File: src/rtl/keypad_scanner.sv
// keypad_scanner: scans a 4x4 active-low matrix keypad, debounces presses and releases,
// and hands accepted key codes to the consumer through a valid/ack handshake.
module keypad_scanner #(
    parameter int unsigned SCAN_DIV       = 50000,
    parameter int unsigned DEBOUNCE_TICKS = 4
) (
    input  logic       clk,
    input  logic       rst,
    input  logic [3:0] row,
    output logic [3:0] col,
    output logic [3:0] key_code,
    output logic       key_valid,
    input  logic       key_ack,
    output logic       key_held,
    output logic       key_drop
);
    localparam int unsigned      DIV_W    = $clog2(SCAN_DIV);
    localparam int unsigned      CNT_W    = 4;
    localparam logic [DIV_W-1:0] DIV_LAST = DIV_W'(SCAN_DIV - 1);
    localparam logic [CNT_W-1:0] DEB_LAST = CNT_W'(DEBOUNCE_TICKS);
    localparam logic [CNT_W-1:0] CNT_ONE  = CNT_W'(1);

    typedef enum logic [1:0] {
        ST_SCAN,
        ST_DEBOUNCE,
        ST_ACCEPT,
        ST_HELD
    } state_t;

    state_t           state, state_nxt;
    logic [3:0]       row_meta, rs;
    logic [DIV_W-1:0] div_cnt;
    logic             tick;
    logic             any_low;
    logic             row_low;
    logic [1:0]       row_pick;
    logic [1:0]       col_idx, col_idx_nxt;
    logic [1:0]       row_idx, row_idx_nxt;
    logic [CNT_W-1:0] deb_cnt, deb_cnt_nxt;
    logic [CNT_W-1:0] rel_cnt, rel_cnt_nxt;
    logic [3:0]       col_nxt;
    logic [3:0]       key_code_nxt;
    logic             key_valid_nxt;
    logic             key_held_nxt;
    logic             key_drop_nxt;

    assign tick    = (div_cnt == DIV_LAST);
    assign any_low = ~&rs;
    assign row_low = ~rs[row_idx];

    // Lowest-index low row wins when several rows are pulled down.
    always_comb begin
        casez (rs)
            4'b???0: row_pick = 2'd0;
            4'b??01: row_pick = 2'd1;
            4'b?011: row_pick = 2'd2;
            default: row_pick = 2'd3;
        endcase
    end

    // Row synchronizer and free-running dwell divider.
    always_ff @(posedge clk or posedge rst) begin
        if (rst) begin
            row_meta <= 4'hF;
            rs       <= 4'hF;
            div_cnt  <= '0;
        end else begin
            row_meta <= row;
            rs       <= row_meta;
            div_cnt  <= tick ? '0 : div_cnt + DIV_W'(1);
        end
    end

    always_ff @(posedge clk or posedge rst) begin
        if (rst) begin
            state <= ST_SCAN;
        end else begin
            state <= state_nxt;
        end
    end

    always_comb begin
        state_nxt = state;
        case (state)
            ST_SCAN: begin
                if (tick && any_low) begin
                    state_nxt = (DEBOUNCE_TICKS == 1) ? ST_ACCEPT : ST_DEBOUNCE;
                end
            end
            ST_DEBOUNCE: begin
                if (tick) begin
                    if (!row_low) begin
                        state_nxt = ST_SCAN;
                    end else if ((deb_cnt + CNT_ONE) == DEB_LAST) begin
                        state_nxt = ST_ACCEPT;
                    end
                end
            end
            ST_ACCEPT: state_nxt = ST_HELD;
            ST_HELD: begin
                if (tick && !row_low && ((rel_cnt + CNT_ONE) == DEB_LAST)) begin
                    state_nxt = ST_SCAN;
                end
            end
            default: state_nxt = ST_SCAN;
        endcase
    end

    // Datapath and output next values; ack clears valid unless ACCEPT reloads it.
    always_comb begin
        col_idx_nxt   = col_idx;
        row_idx_nxt   = row_idx;
        deb_cnt_nxt   = deb_cnt;
        rel_cnt_nxt   = rel_cnt;
        key_code_nxt  = key_code;
        key_valid_nxt = key_valid & ~key_ack;
        key_held_nxt  = key_held;
        key_drop_nxt  = 1'b0;
        case (state)
            ST_SCAN: begin
                if (tick) begin
                    if (any_low) begin
                        row_idx_nxt = row_pick;
                        deb_cnt_nxt = CNT_ONE;
                    end else begin
                        col_idx_nxt = col_idx + 2'd1;
                    end
                end
            end
            ST_DEBOUNCE: begin
                if (tick) begin
                    if (row_low) begin
                        deb_cnt_nxt = deb_cnt + CNT_ONE;
                    end else begin
                        col_idx_nxt = col_idx + 2'd1;
                    end
                end
            end
            ST_ACCEPT: begin
                key_valid_nxt = 1'b1;
                key_held_nxt  = 1'b1;
                rel_cnt_nxt   = '0;
                if (!key_valid || key_ack) begin
                    key_code_nxt = {row_idx, col_idx};
                end else begin
                    key_drop_nxt = 1'b1;
                end
            end
            ST_HELD: begin
                if (tick) begin
                    if (row_low) begin
                        rel_cnt_nxt = '0;
                    end else if ((rel_cnt + CNT_ONE) == DEB_LAST) begin
                        rel_cnt_nxt  = '0;
                        key_held_nxt = 1'b0;
                        col_idx_nxt  = col_idx + 2'd1;
                    end else begin
                        rel_cnt_nxt = rel_cnt + CNT_ONE;
                    end
                end
            end
            default: ;
        endcase
        col_nxt = ~(4'b0001 << col_idx_nxt);
    end

    always_ff @(posedge clk or posedge rst) begin
        if (rst) begin
            col_idx   <= 2'd0;
            row_idx   <= 2'd0;
            deb_cnt   <= '0;
            rel_cnt   <= '0;
            col       <= 4'b1110;
            key_code  <= 4'h0;
            key_valid <= 1'b0;
            key_held  <= 1'b0;
            key_drop  <= 1'b0;
        end else begin
            col_idx   <= col_idx_nxt;
            row_idx   <= row_idx_nxt;
            deb_cnt   <= deb_cnt_nxt;
            rel_cnt   <= rel_cnt_nxt;
            col       <= col_nxt;
            key_code  <= key_code_nxt;
            key_valid <= key_valid_nxt;
            key_held  <= key_held_nxt;
            key_drop  <= key_drop_nxt;
        end
    end

endmodule

File: config.mk
export PLATFORM = asap7
export DESIGN_NAME = keypad_scanner
export DESIGN_NICKNAME = d
export VERILOG_FILES = /design/src/rtl/keypad_scanner.sv
export SDC_FILE = /design/constraint.sdc
export NUM_CORES = 1
export LEC_CHECK = 0
export BUFFER_PORTS_ARGS = -buffer_cell BUFx2_ASAP7_75t_R
export CORE_ASPECT_RATIO = 1.75
export CORE_MARGIN = 0.75
export CORE_UTILIZATION = 45
export CORNER = TC
export DETAILED_ROUTE_END_ITERATION = 6
export PLACE_DENSITY = 0.62
export SLEW_MARGIN = 20
export SYNTH_ARGS = -nofsm -noshare
export SYNTH_HDL_FRONTEND = slang
export SYNTH_SLANG_ARGS = --single-unit
File: constraint.sdc
# times in ps, capacitances in fF
create_clock -name clk -period 545 [get_ports clk]
set_input_delay 54.5 -clock clk [delete_from_list [all_inputs] [get_ports clk]]
set_output_delay 54.5 -clock clk [all_outputs]
set_load 2 [all_outputs]
==> results of run 1 <==
## kinds of logic (layout without fill, tap and decap cells)
group                  count (synthesis)  count (layout)  synth area share [%]
other                                  1              49                 0.120
AND/OR/NAND/NOR                       80              80                  20.4
buffers and inverters                 46              67                  6.57
flip-flops                            49              49                  51.0
XOR/XNOR                              11              11                  4.89
AO/OA/AOI/OAI                         54              54                  17.0
## critical path, cell delays in order, from the launching register on
cell	delay [ps]
DFFASRHQNx1	81
OR4x1	56
OR5x1	67
OR2x2	47
OR3x1	46
OR3x1	40
XNOR2x1	28
NOR2x2	11
## timing repair
action	4_1_cts	5_1_grt
endpoints found under the hold margin	4	0
hold buffers	4	0
setup buffers	0	0
## flip-flops by register name (all words and copies together), names as in the netlist
| signal | flops |
|---|---|
| div_cnt | 16 |
| col | 4 |
| deb_cnt | 4 |
| key_code | 4 |
| rel_cnt | 4 |
| row_meta | 4 |
| rs | 4 |
| col_idx | 2 |
| row_idx | 2 |
| state | 2 |
| key_drop | 1 |
| key_held | 1 |
| key_valid | 1 |
## cell usage after synthesis (all sizes together) (2+ instances only)
cell / number / share of area [%]
AND2: 7 / 1.7
AND5: 2 / 0.64
NOR2: 11 / 3.0
DFFASRHQN: 49 / 51
AO221: 3 / 1.2
AO32: 2 / 0.64
OAI22: 2 / 0.80
AND3: 12 / 2.9
AO21: 12 / 2.9
OR3: 11 / 2.6
INV: 36 / 4.3
XOR2: 5 / 2.2
OR2: 7 / 1.7
OA21: 11 / 3.1
AOI21: 4 / 1.3
OAI21: 13 / 4.2
BUF: 10 / 2.2
XNOR2: 6 / 2.7
AOI211: 2 / 0.96
OR5: 3 / 0.96
NAND2: 20 / 4.8
OR4: 5 / 1.4
OA211: 3 / 0.96
## worst paths after layout
kind / from / end / slack (ps) / cells past startpoint
setup / recovery: div_cnt[0] / deb_cnt[3] / 151 / 7
hold / removal: key_ack / key_valid / 4 / 2
setup reg to reg: div_cnt[0] / deb_cnt[3] / 151 / 7
hold reg to reg: row_meta[2] / rs[2] / 45 / 1
max in group asynchronous: rst / state[0] / 422 / 3
min in group asynchronous: rst / div_cnt[0] / 19 / 2
## power breakdown
group / total (mW) / switching, mW / leakage (nW) / internal [mW]
logic: 0.00816 / 0.00625 / 21.6 / 0.00189
registers: 0.0666 / 0.000479 / 7.61 / 0.0661
clock network: 0.0552 / 0.0356 / 0.904 / 0.0196
total: 0.130 / 0.0424 / 30.1 / 0.0876
## metrics by stage
step	total power [mW]	hold WS, ps	utilization [%]
4_1_cts	0.132	2.63	54.5
6_report	0.130	3.56	54.5
3_5_place_dp	0.0765	46.9	53.1
5_1_grt	0.135	0.639	54.5
3_3_place_gp	0.0764	46.6	53.1
2_1_floorplan	0.0749	44.1	-
## final cells by class
| cell class | count | area, µm² | area share, % |
|---|---|---|---|
| flip-flops and latches | 49 | 18.6 | 43.5 |
| multi-input cells | 145 | 15.4 | 36.1 |
| well taps | 86 | 2.51 | 5.87 |
| tie cells | 49 | 2.14 | 5.02 |
| repair buffers | 23 | 1.71 | 4.00 |
| inverters | 36 | 1.59 | 3.72 |
| clock buffers | 5 | 0.510 | 1.20 |
| clock inverters | 3 | 0.262 | 0.615 |
## routing by layer
metal	track usage [%]	vias to the layer above	part of all wire, %
M3	16.8	69	61
M2	13.1	1283	32
M4	1.78	15	4.0
M1	-	885	-
M7	0	-	0
M5	2.44	0	2.5
M6	0	0	0
==> key figures, run 1 <==
Global route
  • Vias in the first global route: roughly 2200
  • Largest net degree at the start of global routing: 29
  • GR Util All Layers: around 7.1%
  • Congestion Overflow GR: 0
  • First-pass GRT wire length: ~990 µm

Critical path
  • Setup crit start kind: register
  • Critical path fanouts, max: 11
  • CP Capture Type: register
  • WS Path Type: reg2reg
  • Worst EP arrival: roughly 440 ps
  • Req. time, crit path: a little under 600 ps

Place
  • Post-DP HPWL: between 400 and 500 µm
  • Placer Congestion: roughly 0.53
  • I/O Buffers: 17
  • Setup WS pre-CTS: 156 ps
  • DP Cell Count: around 380
  • Dpl cell area: 41.6 µm²

Routing
  • Via count: about 2300
  • Drt wl/cell: between 1 and 1.5 µm
  • M3 Wirelength: 346 µm
  • Final WL: 569 µm
  • Via density: roughly 5.7
  • Drt drc: 0
  • Antenna viol nets, final: 0
  • Detailed Routing Iterations Pass 1: 4
  • M2 WL: roughly 180 µm
  • M4 WL post-DR: 23 µm
  • DRT iter0 DRCs: 65

Clock network
  • CTS tree: built
  • CTS root buf: BUFx4
  • Later-pin clock latency in the skew report: ~60 ps
  • Total CTS buffers: 5
  • H-tree Lvls: 2
  • Clock Tree Buf Depth: 2
  • CTS Sinks: 49
  • # resized after CTS: 0
  • Clock slew at reported path FFs: roughly 29 ps

Flow run
  • Maxcap violations: 0

Synth
  • Synthesized cell area: 36.4 µm²
  • Post-synth cell types: 32
  • Post-synthesis sequential area ratio: just over 50%
  • Synthesized flop and latch total: 49
  • Avg Inst Size Synth: about 0.15 µm²
  • Async S/R FF share, synth: 100%
  • Cell count after synthesis: 241
  • Synth warnings: 1
  • Ys flop type: DFFASRHQNx1

Timing
  • Min Tclk post-route: 394 ps
  • Unrepaired setup endpoints after global routing: no
  • Final setup margin: around 150 ps
  • Achievable Freq: 2540 MHz
  • Layout Skew: about 4.5 ps
  • Setup violations, final: 0
  • Max Transition Viols Final: 0
  • Setup TNS: 0 ps
  • Tcrit/Tclk final: 72.2%
  • Hold Fails Final Rpt: 0
  • Slew @ Worst Pin: ~130 ps
  • Rel. slew slack: around 58%

Floorplanning
  • Rows: 43
  • Die outline width: just over 8 µm
  • Io pins: 18
  • Initial Util: between 40% and 50%
  • Die Span Y: between 10 and 15 µm
  • Core Box Area: between 70 and 80 µm²
  • Full die area: roughly 110 µm²

Cells and area
  • Fillers: 460
  • Fin cells: roughly 400
  • Final Instance Area: ~43 µm²
  • Most frequent cells in the layout: DFFASRHQNx1 (49), TIEHIx1 (49), INVx1 (35)
  • Antenna Cells: 0
  • Area growth from synthesis to layout: 17.3%
  • Layout cell share with drive strength beyond 1: 23.5%
  • Nets: about 320

Outcome
  • Run status: finished, final reports clean

Pwr
  • Leak: between 30 and 40 nW
  • VDD IR max: between 1 and 1.5 mV
  • Cell Pwr Density: a little over 3000 nW/µm²

Worst hold path
  • Hold Crit Class: in2reg
No activity file was read; power rests on OpenSTA's default activity.
==> run 2, diff against run 1 <==
--- a/config.mk
+++ b/config.mk
@@ -5,6 +5,7 @@
 export SDC_FILE = /design/constraint.sdc
 export NUM_CORES = 1
 export LEC_CHECK = 0
+export ABC_AREA = 1
 export BUFFER_PORTS_ARGS = -buffer_cell BUFx2_ASAP7_75t_R
 export CORE_ASPECT_RATIO = 1.75
 export CORE_MARGIN = 0.75
==> constraint.sdc (replaced) <==
# times in ps, capacitances in fF
create_clock -name clk -period 410 [get_ports clk]
set_input_delay 41 -clock clk [delete_from_list [all_inputs] [get_ports clk]]
set_output_delay 41 -clock clk [all_outputs]
set_load 2 [all_outputs]
==> run 2 against run 1 <==
Net effect:
- clock power increased by 44%
- non-clock buffer count increased by 5
- largest cell class is now multi-input gates
- setup slack got worse by 60 ps
- die area increased by 25%
- critical endpoint is now col[0]
==> key figures, run 2 <==
Outcome
  • Run status: finished, final reports clean

Pwr
  • Total Power: around 0.18 mW
  • VDD IR max: a little over 2 mV
  • Leak: 39.8 nW
  • Cell Pwr Density: between 3000 and 4000 nW/µm²

Global route
  • GR Util All Layers: under 10%
  • Largest net degree at the start of global routing: 31
  • Congestion Overflow GR: 0
  • Vias in the first global route: 2821
  • First-pass GRT wire length: around 1.3 mm

Timing
  • Setup violations, final: 0
  • Unrepaired setup endpoints after global routing: no
  • Rel. slew slack: 66.2%
  • Setup TNS: 0 ps
  • Achievable Freq: about 3100 MHz
  • Max Transition Viols Final: 0
  • Min Tclk post-route: about 320 ps
  • Hold Fails Final Rpt: 0
  • Fin Hold WS: 11.5 ps
  • Layout Skew: between 4 and 5 ps
  • Tcrit/Tclk final: 77.7%
  • Slew @ Worst Pin: roughly 110 ps

Routing
  • Drt wl/cell: 1.53 µm
  • Antenna viol nets, final: 0
  • DRT iter0 DRCs: 37
  • Via count: ~2900
  • Drt drc: 0
  • Via density: ~5.7
  • Final WL: around 780 µm
  • Detailed Routing Iterations Pass 1: 4

Synth
  • Avg Inst Size Synth: 0.140 µm²
  • Commonest cells post-synth: INVx1 (57), DFFASRHQNx1 (49), NOR2x1 (37)
  • Post-synth top area share: about two fifths
  • Post-synth cell types: 38
  • Synthesized flop and latch total: 49
  • Count leader, synth: INVx1
  • Post-synthesis simple-gate area fraction: about 31%
  • Synth warnings: 1
  • Synth area leader: DFFASRHQNx1
  • XOR/XNOR Fraction of Synth Area: roughly 4.8%
  • Ys flop type: DFFASRHQNx1
  • Async S/R FF share, synth: 100%
  • Adder-cell share of the synthesized area: 0%
  • Dominant cells by area after synthesis: DFFASRHQNx1 (39%), NOR2x1 (6.9%), OAI21x1 (6.2%)
  • Cell count after synthesis: between 300 and 400
  • Synthesized cell area: 47.2 µm²
  • Largest family of logic cells by synthesized area: simple AND/OR/NAND/NOR gates
  • Post-synthesis compound-gate area fraction: around 16%
  • Post-synthesis sequential area ratio: approximately two fifths

Clock network
  • Clock slew at reported path FFs: just under 30 ps
  • CTS Sinks: slightly below 50
  • H-tree Lvls: 2
  • # resized after CTS: 0
  • CTS tree: built
  • Post-CTS Setup Inserts: 0
  • Clock Tree Buf Depth: 2
  • CTS root buf: BUFx4
  • Total CTS buffers: 5
  • Later-pin clock latency in the skew report: approximately 61 ps

Cells and area
  • Commonest non-fill, non-tap cell in the layout: INVx1
  • Max reg flops: 16
  • Antenna Cells: 0
  • Area growth from synthesis to layout: 14.4%
  • Largest Register: div_cnt
  • Fin cells: 509
  • Layout cell share with drive strength beyond 1: between 20% and 30%
  • Most frequent cells in the layout: INVx1 (56), DFFASRHQNx1 (49), TIEHIx1 (49)
  • Post-layout util: a little over half
  • Nets: around 420

Floorplanning
  • Rows: slightly below 50
  • Initial Util: 46.2%
  • Full die area: about 140 µm²
  • Io pins: 18
  • Die Span Y: ~15 µm
  • Core Box Area: between 100 and 150 µm²
  • Die outline width: roughly 9.2 µm

Critical path
  • R2R cell count: 10
  • Cell breakdown of the critical path: AND2x2 -> NAND2x1 -> NOR2x1 -> NAND3x1 -> NOR3x1 -> NAND2x1 -> INVx1 -> NOR2x1 -> NOR2x1 -> NAND2x1
  • Worst EP arrival: about 360 ps
  • Req. time, crit path: ~450 ps
  • WS Path Type: reg2reg
  • CP Capture Type: register
  • Critical path fanouts, max: 7
  • Slowest cell on crit path: DFFASRHQNx1
  • Max stage delay on crit path: a little over 100 ps
  • Setup crit start kind: register

Worst hold path
  • Hold Crit Class: in2reg
  • Worst Hold Path Cells: 3

Place
  • DP Cell Count: 491
  • Post-DP HPWL: between 600 and 700 µm
  • Placer Congestion: between 0.5 and 0.6
  • I/O Buffers: 17

Flow run
  • Maxcap violations: 0
## run 2: cell count changes after synthesis, sizes merged, moves of 7 or more
cell / change
AO21: +9
AOI21: +13
INV: +27
NAND2: +15
NAND3: +11
NOR2: +38
OAI21: +12
OR3: -7
XOR2: +8
## run 2: final cells by class
| type | count | area [µm²] |
|---|---|---|
| Clock inverter | 3 | 0.525 |
| Timing Repair Buffer | 28 | 2.06 |
| Tie cell | 49 | 2.14 |
| Tap cell | 98 | 2.86 |
| Clock buffer | 5 | 0.510 |
| Sequential cell | 49 | 18.6 |
| Multi-Input combinational cell | 214 | 24.4 |
| Inverter | 63 | 2.93 |
| Fill cell | 599 | 48.2 |
## run 2: logic make-up after synthesis
family / after synthesis
buffers and inverters: 73
DFF: 49
and+or+nand+nor: 130
xor gates and xnor gates: 14
other: 1
AOI/OAI and AO/OA: 70
## run 2: final timing paths
path | endpoint | start | slack [ps]
max | col[0] | div_cnt[7] | 91
min | row_meta[2] | row[2] | 11
max reg2reg | col[0] | div_cnt[7] | 91
min reg2reg | rs[1] | row_meta[1] | 42
max in group asynchronous | key_code[1] | rst | 295
min in group asynchronous | div_cnt[8] | rst | 12
## run 2: timing repair
action,in CTS,in global routing
hold buffers,10,0
hold endpoints to repair,13,0
setup endpoints to repair,0,0
## run 2: worst max-delay path, delay by kind of cell, from the launching register on
family | cells | cell delay, ps
AND/OR/NAND/NOR | 9 | 184
flip-flops | 1 | 101
buffers and inverters | 1 | 14
## run 2: per-layer routing
| metal | GRT usage, % | share of wire (%) | routed length, µm |
|---|---|---|---|
| M7 | 0 | 0 | 0 |
| M4 | 1.25 | 3.7 | 29 |
| M3 | 19.0 | 63 | 492 |
| M6 | 0 | 0 | 0 |
| M2 | 12.2 | 30 | 234 |
| M5 | 2.37 | 3.0 | 23 |
## run 2: per-stage QoR
| stage | cell area, µm² | setup slack (ps) |
|---|---|---|
| floorplan | 49.3 | 123 |
| global placement | 52.2 | 92.4 |
| detailed placement | 52.2 | 91.8 |
| CTS | 54.0 | 91.2 |
| global route | 54.0 | 77.7 |
| finish | 54.0 | 91.4 |
## run 2: power by group
part | leakage, nW | internal, mW | switching (mW) | total (mW)
registers | 7.88 | 0.0914 | 0.000810 | 0.0923
logic | 30.9 | 0.00316 | 0.00903 | 0.0122
clock network | 0.978 | 0.0272 | 0.0522 | 0.0794
==> run 3, diff against run 2 <==
==> constraint.sdc (replaced) <==
# times in ps, capacitances in fF
create_clock -name clk -period 326 [get_ports clk]
set_input_delay 32.6 -clock clk [delete_from_list [all_inputs] [get_ports clk]]
set_output_delay 32.6 -clock clk [all_outputs]
set_load 2 [all_outputs]
==> run 3 against run 2 <==
Net effect:
- the flow now finishes with violations (hold timing)
- final area is 2.4% higher
- power rose by 28%
- clock power up 31%
- largest cell class unchanged
==> key figures, run 3 (same netlist as run 2, synthesis figures left out) <==
Floorplanning
  • Rows: 49
  • Io pins: 18
  • Die Span Y: about 15 µm
  • Full die area: approximately 140 µm²
  • Die outline width: 9.24 µm
  • Core Box Area: 102 µm²
  • Initial Util: between 40% and 50%

Outcome
  • Failing checks: hold timing
  • Run status: complete, but fails checks

Pwr
  • Clk pwr share: a little over two fifths
  • Combinational power share: around 6.7%
  • Internal cell power: around 0.15 mW
  • Total Power: ~0.24 mW
  • Leak: around 43 nW
  • Net Switching: roughly 0.081 mW
  • Switching share of power: 34.3%
  • VDD IR max: 1.87 mV
  • Cell Pwr Density: 4260 nW/µm²
  • Flop pwr share: slightly below 50%

Routing
  • Antenna viol nets, final: 0
  • Via density: 5.40
  • Drt drc: 0
  • DRT iter0 DRCs: 31
  • Detailed Routing Iterations Pass 1: 2
  • Via count: 2826
  • Final WL: ~780 µm
  • Drt wl/cell: 1.50 µm

Critical path
  • CP Capture Type: register
  • Req. time, crit path: approximately 370 ps
  • WS Path Type: reg2reg
  • Worst EP arrival: about 350 ps
  • Setup crit start kind: register
  • Critical path fanouts, max: 5

Clock network
  • # resized after CTS: 0
  • Total CTS buffers: 5
  • H-tree Lvls: 2
  • Later-pin clock latency in the skew report: between 60 and 70 ps
  • CTS Sinks: approximately 50
  • Clock Tree Buf Depth: 2
  • CTS tree: built
  • Post-CTS Setup Inserts: 0
  • Clock slew at reported path FFs: between 30 and 40 ps
  • CTS root buf: BUFx4

Global route
  • Largest net degree at the start of global routing: 37
  • GR Util All Layers: 7.38%
  • Vias in the first global route: about 2900
  • Congestion Overflow GR: 0
  • First-pass GRT wire length: roughly 1.3 mm

Cells and area
  • Fin cells: ~520
  • Most frequent cells in the layout: INVx1 (56), DFFASRHQNx1 (49), TIEHIx1 (49)
  • Sequential Area: ~19 µm²
  • Commonest non-fill, non-tap cell in the layout: INVx1
  • Post-layout util: roughly 54%
  • Largest Register: div_cnt
  • Antenna Cells: 0
  • Max reg flops: 16
  • Layout cell share with drive strength beyond 1: between 20% and 30%
  • Area growth from synthesis to layout: 17.2%
  • Final Instance Area: 55.3 µm²
  • Fillers: between 600 and 700
  • Nets: 431
  • Area of the multi-input gates: roughly 24 µm²

Worst hold path
  • Hold Crit Class: in2async

Timing
  • Fin Hold WS: -3.36 ps
  • Final setup margin: between 15 and 20 ps
  • Max Transition Viols Final: 0
  • Slew @ Worst Pin: between 150 and 200 ps
  • Layout Skew: between 4 and 5 ps
  • Setup violations, final: 0
  • Hold Fails Final Rpt: 3
  • Min Tclk post-route: between 300 and 400 ps
  • Achievable Freq: 3240 MHz
  • Tcrit/Tclk final: between 90% and 100%
  • Setup TNS: 0 ps
  • Unrepaired setup endpoints after global routing: no
  • Rel. slew slack: between 40% and 50%

Place
  • Dpl cell area: about 53 µm²
  • I/O Buffers: 17
  • Post-DP HPWL: about 650 µm
  • Setup WS pre-CTS: between 15 and 20 ps
  • Placer Congestion: 0.549
  • DP Cell Count: around 500

Flow run
  • Maxcap violations: 0
-- run 3: layout make-up --
class | count | share of cell area (%)
Timing Repair Buffer | 42 | 5.99
Sequential cell | 49 | 33.6
Multi-Input combinational cell | 214 | 44.1
Inverter | 63 | 5.30
Clock buffer | 5 | 0.923
Clock inverter | 3 | 1.06
Tap cell | 98 | 5.17
Tie cell | 49 | 3.88
-- run 3: what timing repair did --
action                                  4_1_cts  5_1_grt
endpoints found under the hold margin         6        3
endpoints found under the setup margin        0        0
hold buffers                                  9        3
-- run 3: worst max-delay path, cell delays in order, from the launching register on --
cell         delay [ps]
DFFASRHQNx1          77
NOR2x2               31
NAND2x2              24
NOR2x1               24
NAND3x1              31
NOR3x1               23
NAND2x1              21
INVx1                14
NOR2x1               14
NOR2x1               17
NAND2x1              14
-- run 3: final timing paths --
kind / from / to / slack (ps) / cells after the start
min in group clk: row[0] / row_meta[0] / 3 / 3
max in group asynchronous: rst / div_cnt[9] / 214 / 3
max reg2reg: div_cnt[0] / col[0] / 17 / 10
min: rst / div_cnt[7] / -3 / 2
max: div_cnt[0] / col[0] / 17 / 10
min reg2reg: row_meta[1] / rs[1] / 45 / 1
-- run 3: power groups by stage --
| stage | registers, mW | logic, mW | clock network [mW] |
|---|---|---|---|
| after floorplan | 0.120 | 0.0105 | 0 |
| after detailed placement | 0.120 | 0.0134 | 0 |
| after global placement | 0.120 | 0.0134 | 0 |
| final | 0.116 | 0.0159 | 0.104 |
| after global routing | 0.116 | 0.0173 | 0.111 |
| after CTS | 0.116 | 0.0152 | 0.106 |
-- run 3: routing by layer --
| metal | up-vias | global-route usage (%) | wire [µm] |
|---|---|---|---|
| M7 | - | 0 | 0 |
| M2 | 1577 | 12.1 | 242 |
| M6 | 0 | 0 | 0 |
| M5 | 0 | 2.40 | 21 |
| M3 | 52 | 19.1 | 497 |
| M1 | 1176 | - | - |
| M4 | 21 | 1.34 | 20 |
